$ cat src/rtl/fp_align_pkg.sv
// Shared definitions for the FP add/sub mantissa alignment stage.
// Holds the default datapath widths and the sequencer state encoding
// used by fp_align_shift_seq and align_step_shr.
package fp_align_pkg;

    localparam int MAN_W     = 24;            // mantissa incl. hidden bit
    localparam int EXP_W     = 8;             // exponent width
    localparam int GRS_W     = 3;             // guard, round, sticky
    localparam int WORK_W    = MAN_W + GRS_W; // alignment work register
    localparam int MAX_SHIFT = 24;            // largest meaningful shift

    typedef enum logic [1:0] {
        IDLE  = 2'd0,
        SHIFT = 2'd1,
        DONE  = 2'd2
    } state_t;

endpackage

$ cat src/rtl/align_step_shr.sv
// One alignment step: logical right shift of the work register by k bits,
// folding every bit shifted out into bit 0 (sticky) so that sticky is
// never lost across successive steps.
//
// Ports:
//   w_in   work register before the step
//   k      shift amount for this step (0..max step)
//   w_out  shifted work register with sticky folded into bit 0
module align_step_shr #(
    parameter int W_W = 27,
    parameter int K_W = 5
) (
    input  logic [W_W-1:0] w_in,
    input  logic [K_W-1:0] k,
    output logic [W_W-1:0] w_out
);
    import fp_align_pkg::*;

    logic [W_W-1:0] mask;
    logic [W_W-1:0] shifted;
    logic           sticky;

    always_comb begin
        // mask selects the k low bits that fall off the end
        mask    = ~({W_W{1'b1}} << k);
        shifted = w_in >> k;
        sticky  = |(w_in & mask);
        w_out   = {shifted[W_W-1:1], shifted[0] | sticky};
    end

endmodule

$ cat src/rtl/fp_align_shift_seq.sv
// Mantissa alignment stage of the FP add/sub datapath.
// Picks the larger-exponent operand and right-shifts the smaller mantissa
// SHIFT_STEP bits per cycle, producing guard/round/sticky. One operation
// in flight; valid/ready handshake on both sides.
//
// Ports:
//   clk, rst             clock, synchronous active-high reset
//   in_valid / in_ready  input handshake (ready only in IDLE)
//   exp1, exp2           operand exponents
//   man1, man2           operand mantissas, hidden bit at MSB
//   shift                |exp1-exp2| from the exponent comparator
//   in1_sub_in2          1 = operand 2 has the larger exponent
//   check_qualon         1 = exponent difference exceeds mantissa width
//   out_valid / out_ready output handshake (valid only in DONE)
//   exp_big, man_big     larger-exponent operand
//   man_al, grs          aligned smaller mantissa and its guard/round/sticky
//   swapped              registered copy of in1_sub_in2
module fp_align_shift_seq #(
    parameter int MAN_W      = 24,
    parameter int EXP_W      = 8,
    parameter int SHIFT_STEP = 4
) (
    input  logic             clk,
    input  logic             rst,
    input  logic             in_valid,
    output logic             in_ready,
    input  logic [EXP_W-1:0] exp1,
    input  logic [EXP_W-1:0] exp2,
    input  logic [MAN_W-1:0] man1,
    input  logic [MAN_W-1:0] man2,
    input  logic [4:0]       shift,
    input  logic             in1_sub_in2,
    input  logic             check_qualon,
    output logic             out_valid,
    input  logic             out_ready,
    output logic [EXP_W-1:0] exp_big,
    output logic [MAN_W-1:0] man_big,
    output logic [MAN_W-1:0] man_al,
    output logic [2:0]       grs,
    output logic             swapped
);
    import fp_align_pkg::*;

    localparam int         AL_W   = MAN_W + GRS_W;
    localparam logic [4:0] STEP_K = 5'(SHIFT_STEP);

    state_t           state;
    logic [AL_W-1:0]  work;
    logic [AL_W-1:0]  work_next;
    logic [4:0]       rem;
    logic [4:0]       k;
    logic [MAN_W-1:0] man_small;

    assign in_ready  = (state == IDLE);
    assign out_valid = (state == DONE);
    assign man_al    = work[AL_W-1:GRS_W];
    assign grs       = work[GRS_W-1:0];

    // Operand 1 is "big" on ties; downstream sorts out equal exponents.
    assign man_small = in1_sub_in2 ? man1 : man2;

    always_comb begin
        k = (rem > STEP_K) ? STEP_K : rem;
    end

    align_step_shr #(
        .W_W(AL_W),
        .K_W(5)
    ) u_step (
        .w_in (work),
        .k    (k),
        .w_out(work_next)
    );

    always_ff @(posedge clk) begin
        if (rst) begin
            state   <= IDLE;
            work    <= '0;
            rem     <= '0;
            exp_big <= '0;
            man_big <= '0;
            swapped <= 1'b0;
        end else begin
            case (state)
                IDLE: begin
                    if (in_valid) begin
                        swapped <= in1_sub_in2;
                        exp_big <= in1_sub_in2 ? exp2 : exp1;
                        man_big <= in1_sub_in2 ? man2 : man1;
                        rem     <= shift;
                        if (check_qualon) begin
                            // Too far apart: the whole small mantissa is sticky.
                            work  <= {{(AL_W-1){1'b0}}, |man_small};
                            state <= DONE;
                        end else begin
                            work  <= {man_small, {GRS_W{1'b0}}};
                            state <= (shift == 5'd0) ? DONE : SHIFT;
                        end
                    end
                end
                SHIFT: begin
                    work <= work_next;
                    rem  <= rem - k;
                    if (rem == k) begin
                        state <= DONE;
                    end
                end
                DONE: begin
                    if (out_ready) begin
                        state <= IDLE;
                    end
                end
                default: state <= IDLE;
            endcase
        end
    end

endmodule

$ cat config.mk
export PLATFORM = asap7
export DESIGN_NAME = fp_align_shift_seq
export DESIGN_NICKNAME = d
export VERILOG_FILES = /design/src/rtl/fp_align_pkg.sv /design/src/rtl/align_step_shr.sv /design/src/rtl/fp_align_shift_seq.sv
export SDC_FILE = /design/constraint.sdc
export NUM_CORES = 1
export LEC_CHECK = 0
export BUFFER_PORTS_ARGS = -buffer_cell BUFx3_ASAP7_75t_R
export CORE_ASPECT_RATIO = 1.25
export CORE_MARGIN = 1.2
export CORE_UTILIZATION = 45
export CORNER = WC
export CTS_BUF_LIST = BUFx8_ASAP7_75t_R
export DETAILED_ROUTE_END_ITERATION = 10
export GPL_TIMING_DRIVEN = 0
export PLACE_DENSITY = 0.68
export SETUP_SLACK_MARGIN = 40.0
export SYNTH_ARGS = -nofsm -noshare
export SYNTH_HDL_FRONTEND = slang
export SYNTH_HIERARCHICAL = 1
export SYNTH_MINIMUM_KEEP_SIZE = 0
export SYNTH_SLANG_ARGS = --single-unit
$ cat constraint.sdc
# times in ps, capacitances in fF
create_clock -name clk -period 1730 [get_ports clk]
set_input_delay 173 -clock clk [delete_from_list [all_inputs] [get_ports clk]]
set_output_delay 173 -clock clk [all_outputs]
set_load 10 [all_outputs]
Yosys cells after proc, flatten, opt, wreduce, memory -nomap -nowiden:

Index checks and enable logic that the tools add are counted.
W data, S select, Z words.

* bitwise gates (word level): 3
* reductions and logical operators: 8
* equality and inequality tests: 6
* mux-type cells: 15
* $mul: 0
* add/sub/neg operators: 1
* divide/modulo/power cells: 0
* shift-type cells: 2
* order comparisons: 1

Operators by type and width (count)
* $mux W27: 2
* $pmux W27 S2: 1
* $mux W24: 2
* $and A27 B27 Y27: 1
* $not A27 Y27: 1
* $reduce_or A27 Y1: 1
* $shl A27 B5 Y27 const A: 1
* $shr A27 B5 Y27: 1
* $reduce_or A24 Y1: 1
* $mux W2: 5
* $mux W5: 2
* $pmux W5 S2: 1
* $mux W8: 1
* $pmux W2 S3: 1
* $eq A5 B5 Y1: 1
* $gt A5 B3 Y1 const B: 1
* $logic_not A5 Y1: 1
* $sub A5 B5 Y5: 1
* $ne A2 B2 Y1 const B: 2
* $reduce_and A2 Y1: 2
* $reduce_and A3 Y1: 1
* $eq A2 B1 Y1 const B: 1
* $eq A2 B2 Y1 const B: 1
* $logic_not A2 Y1: 1
* other kinds (3): 3

* RAM bits: 0
* output and inout bits: 62
* memories: 0
* bits in read-only memories: 0
* input bits: 75
* bits in registers: 67
* bits in latches: 0

Depth between registers and ports, before layout:

* depth in word-level cells: 8
* mapped depth: 15
* depth with buffers taken out: 11

By module:

The synthesis kept the hierarchy.

By module, submodules not included
* fp_align_shift_seq: cells an instance 555, area an instance 61.950 µm², times used 1
* align_step_shr: cells an instance 307, area an instance 29.510 µm², times used 1

Least setup slack after synthesis:

No wires, ideal clock.

* kind: register to register
* from: reg rem[2]
* to: reg work[0]
* slack: 1019.5 ps
* arrival: 702.6 ps
* period minus slack after synthesis: 710.5 ps
* buffers on the path: 3
* data required time: 1722.1 ps
* stages on the path, launching flop included: 14
* setup time: 7.9 ps
* path through: DFFHQNx1 -> NAND3x1 -> NOR2x1 -> BUFx6f -> BUFx12f -> OA211x2 -> AO221x1 -> OR5x1 -> OR3x1 -> OR3x1 -> OA31x2 -> OR5x1 -> OA211x2 -> BUFx6f

* cells in the longest elaborated chain, start to end: 8

Ends and longest elaborated chain
* start: declaration: RTL line fp_align_shift_seq.sv:50 `logic [4:0] rem;`
* start signal: assignment: RTL line fp_align_shift_seq.sv:90 `rem <= shift;`
* start signal: assignment: RTL line fp_align_shift_seq.sv:103 `rem <= rem - k;`
* $gt A5 B3 Y1: RTL line fp_align_shift_seq.sv:63 `k = (rem > STEP_K) ? STEP_K : rem;`
* $mux W5 *: RTL line fp_align_shift_seq.sv:63
* named net k[2]: RTL line fp_align_shift_seq.sv:51 `logic [4:0] k;`
* $shl A27 B5 Y27: RTL line align_step_shr.sv:25 `mask = ~({W_W{1'b1}} << k);`
* $not A27 Y27: RTL line align_step_shr.sv:25
* $and A27 B27 Y27: RTL line align_step_shr.sv:27 `sticky = |(w_in & mask);`
* $reduce_or A27 Y1: RTL line align_step_shr.sv:27
* $or A1 B1 Y1 *: RTL line align_step_shr.sv:28 `w_out = {shifted[W_W-1:1], shifted[0] | sticky};`
* named net work_next[0]: RTL line fp_align_shift_seq.sv:49 `logic [AL_W-1:0] work_next;`
* $pmux W27 S2 *: RTL line fp_align_shift_seq.sv:84 `case (state)`
* end signal: assignment: RTL line fp_align_shift_seq.sv:93 `work <= {{(AL_W-1){1'b0}}, |man_small};`
* end signal: assignment: RTL line fp_align_shift_seq.sv:96 `work <= {man_small, {GRS_W{1'b0}}};`
* end signal: assignment: RTL line fp_align_shift_seq.sv:102 `work <= work_next;`
* end: declaration: RTL line fp_align_shift_seq.sv:48 `logic [AL_W-1:0] work;`

Mark *: on every way through the listed nets, which the timed path passes. The rest lies on a longest branch.
A chain may end at the register's enable or synchronous reset.

Final worst setup path:

Same ends and word-level chain as after synthesis.

==> impl_metrics.py <==
metrics = {
    "outcome": {
        "status": "finished, final reports clean",
    },
    "setup_path": {
        "crit_start": "rem[2]$_SDFFE_PP0P_",
        "criticalPathCategory": "reg2reg",
        "max_stage_delay_ps": 114,
        "r2r-start": "rem[2]$_SDFFE_PP0P_",
        "cp.required_ps": 1801,
        "rr_worst_depth": 12,
        "start_kind": "register",
        "crit_chain": "NAND3x1 -> NOR2x1 -> BUFx2 -> OA21x2 -> OA222x2 -> OR5x1 -> OR3x1 -> OR3x1 -> OA31x2 -> OR5x1 -> OA211x2 -> BUFx6f",
        "reg2reg_to": "work[0]$_SDFFE_PP0P_",
        "crit_slowest_cell": "DFFHQNx1",
        "r2r_setup_slack_ps": 952,
        "end_kind": "register",
        "worst-path-max-fanout": 10,
        "cp_data_arrival_time_ps": 849,
        "crit_path_end": "work[0]$_SDFFE_PP0P_",
    },
    "drt": {
        "detail_route.wl_per_cell_um": 2.36,
        "drtAntennaViolNets": 0,
        "vias": 8320,
        "drt_iter0_markers": 237,
        "drt_first_pass_iters": 5,
        "via_per_inst": 7.30,
        "drcViolationCount": 0,
        "wl_um": 2690,
    },
    "placed_design": {
        "port_buffers": 134,
        "dp_cells": 1123,
        "gp_congestion": 0.580,
        "dp_hpwl_um": 2190,
    },
    "cells_and_area": {
        "final_nets": 1093,
        "drive_above_1_share_pct": 52.1,
        "final_common_cell": "BUFx3",
        "fin_cells": 1139,
        "area_delta_synth_final_pct": 19.4,
        "mostFrequentLayoutCells": "143 x BUFx3, 114 x BUFx2, 108 x AO21x1",
        "antenna_cells": 0,
    },
    "clock_network": {
        "cts_hold_buf": 0,
        "numCtsBuffers": 9,
        "cts.sinks": 67,
        "clk_latency_ps": 76,
        "root_buffer": "BUFx8",
        "h-tree-depth": 3,
        "post_cts_resized": 0,
        "cts.clk_slew.worst_paths_ps": 25,
        "tritoncts": "built",
        "cts_setup_buffers": 0,
        "cts.path.max_buffers": 2,
    },
    "yosys": {
        "yosys_warnings": 33,
        "postSynth.asyncResetShare_pct": 0,
        "syn_avg_cell_area_um2": 0.106,
        "syn_area_um2": 91.5,
        "synthFlopType": "DFFHQNx1",
        "ys_seq_area_share_pct": 21.4,
        "yosysUniqueCellTypes": 36,
        "synthCells": 862,
        "synth.ff_latch_count": 67,
    },
    "grt": {
        "grt-ovfl-total": 0,
        "grt_max_degree": 13,
        "grt_pass1_wl_um": 4100,
        "grt_pass1_vias": 7751,
        "grt_use_total_pct": 11.5,
    },
    "die": {
        "initial_core_util_pct": 46.0,
        "die_area_um2": 278,
        "core_area_um2": 199,
        "ios": 137,
        "die_y_um": 18.3,
        "die_w_um": 15.2,
        "rows": 58,
    },
    "power": {
        "power.density_nw_per_um2": 1400,
        "totalPowerFinal_uw": 152,
        "ir_worst_vdd_mv": 0.447,
        "leakagePower_uw": 1.46,
    },
    "sta": {
        "max_freq_ghz": 1.29,
        "drv_slew": 0,
        "post-route-min-period_ps": 778,
        "rsz0062_at_grt": "no",
        "finalSetupViolations": 0,
        "finalSetupTns_ps": 0,
        "relSlewSlack_pct": 66.7,
        "hold_viol": 0,
        "fin_crit_sh_pct": 45.0,
        "tightest_slew_ps": 106,
        "fin_skew_ps": 5.32,
    },
    "worst_hold_path": {
        "holdCritPathClass": "reg2reg",
    },
    "flow_run": {
        "max-cap-violations": 0,
    },
}
[synthesized netlist by cell type (2+ instances only)]
cell type,number,area (um^2)
AND3x1,7,0.612
INVx2,4,0.233
OA211x2,104,12.1
OR2x2,16,1.40
AOI211x1,6,1.05
BUFx3,9,0.787
AND2x2,84,7.35
BUFx2,114,8.31
OR3x1,31,2.71
OAI22x1,2,0.292
OR4x1,5,0.510
BUFx6f,4,0.583
OA33x2,2,0.292
DFFHQNx1,67,19.5
AO22x1,3,0.394
AO21x1,108,9.45
INVx1,95,4.16
AO32x1,7,0.816
AOI21x1,35,4.08
AND4x1,4,0.408
OA21x2,37,3.78
NAND2x1,66,5.77
AO221x1,6,0.875
OR5x1,13,1.52
OAI21x1,10,1.17
NOR2x1,11,0.962
AO222x2,2,0.350
BUFx12f,2,0.525
[worst min-delay path by stage]
stage	slack, ps	cells past startpoint	endpoint	from
final	116	2	rem[4]$_SDFFE_PP0P_	rem[4]$_SDFFE_PP0P_
after global routing	123	2	rem[4]$_SDFFE_PP0P_	rem[4]$_SDFFE_PP0P_
after CTS	116	2	rem[4]$_SDFFE_PP0P_	rem[4]$_SDFFE_PP0P_
after detailed placement	115	2	rem[4]$_SDFFE_PP0P_	rem[4]$_SDFFE_PP0P_
after global placement	114	2	rem[4]$_SDFFE_PP0P_	rem[4]$_SDFFE_PP0P_
after floorplan	109	1	rem[2]$_SDFFE_PP0P_	rem[2]$_SDFFE_PP0P_
[sequential cells by signal, indices dropped and copies added, names as in the netlist]
register and count:
work 27, man_big 24, exp_big 8, swapped 1, state 2, rem 5
[report_power, final]
group          total, uW  internal (uW)  switching (uW)
registers           44.3           41.3            2.87
logic               78.0           34.1            42.6
clock network       30.1           15.2            14.9
[area by class of cell]
cell class / count / area [um^2]
clock buffer: 9 / 1.57
inverter: 99 / 4.39
buffer: 130 / 10.3
sequential: 67 / 19.5
fill: 1229 / 89.6
tie: 12 / 0.525
clock inverter: 7 / 0.539
multi-input combinational: 565 / 57.2
tap: 116 / 3.38
timing repair buffer: 134 / 11.7
[through the flow]
step / setup slack [ps] / hold WS [ps] / cell area, um^2 / util (%)
2_1_floorplan: 1020 / 109 / 91.9 / -
3_3_place_gp: 960 / 114 / 107 / 53.9
3_5_place_dp: 962 / 115 / 107 / 53.9
4_1_cts: 953 / 116 / 109 / 54.9
5_1_grt: 929 / 123 / 109 / 54.9
6_report: 952 / 116 / 109 / 54.9
[cells by family after synthesis]
kind of cell    Yosys count  synth area share, %
other cells               1               0.0478
compound gates          325                 38.6
flops                    67                 21.4
simple gates            240                 23.9
buf+inv                 229                 16.1
[metal layers]
layer / vias to the layer above / track usage [%] / share of wire, % / wire length [um]
M6: 0 / 0 / 0 / 0
M1: 3238 / - / - / -
M3: 559 / 26.0 / 53 / 1420
M7: - / 0 / 0 / 0
M2: 4435 / 23.0 / 34 / 908
M5: 0 / 2.72 / 3.2 / 85
M4: 88 / 3.84 / 10 / 275
[critical path, delay by kind of cell (launching register included)]
kind	cells	cell delay, ps
and+or+nand+nor	6	375
DFF	1	114
AOI/OAI and AO/OA	4	185
buffers and inverters	2	95
No activity file was read; power rests on OpenSTA's default activity.
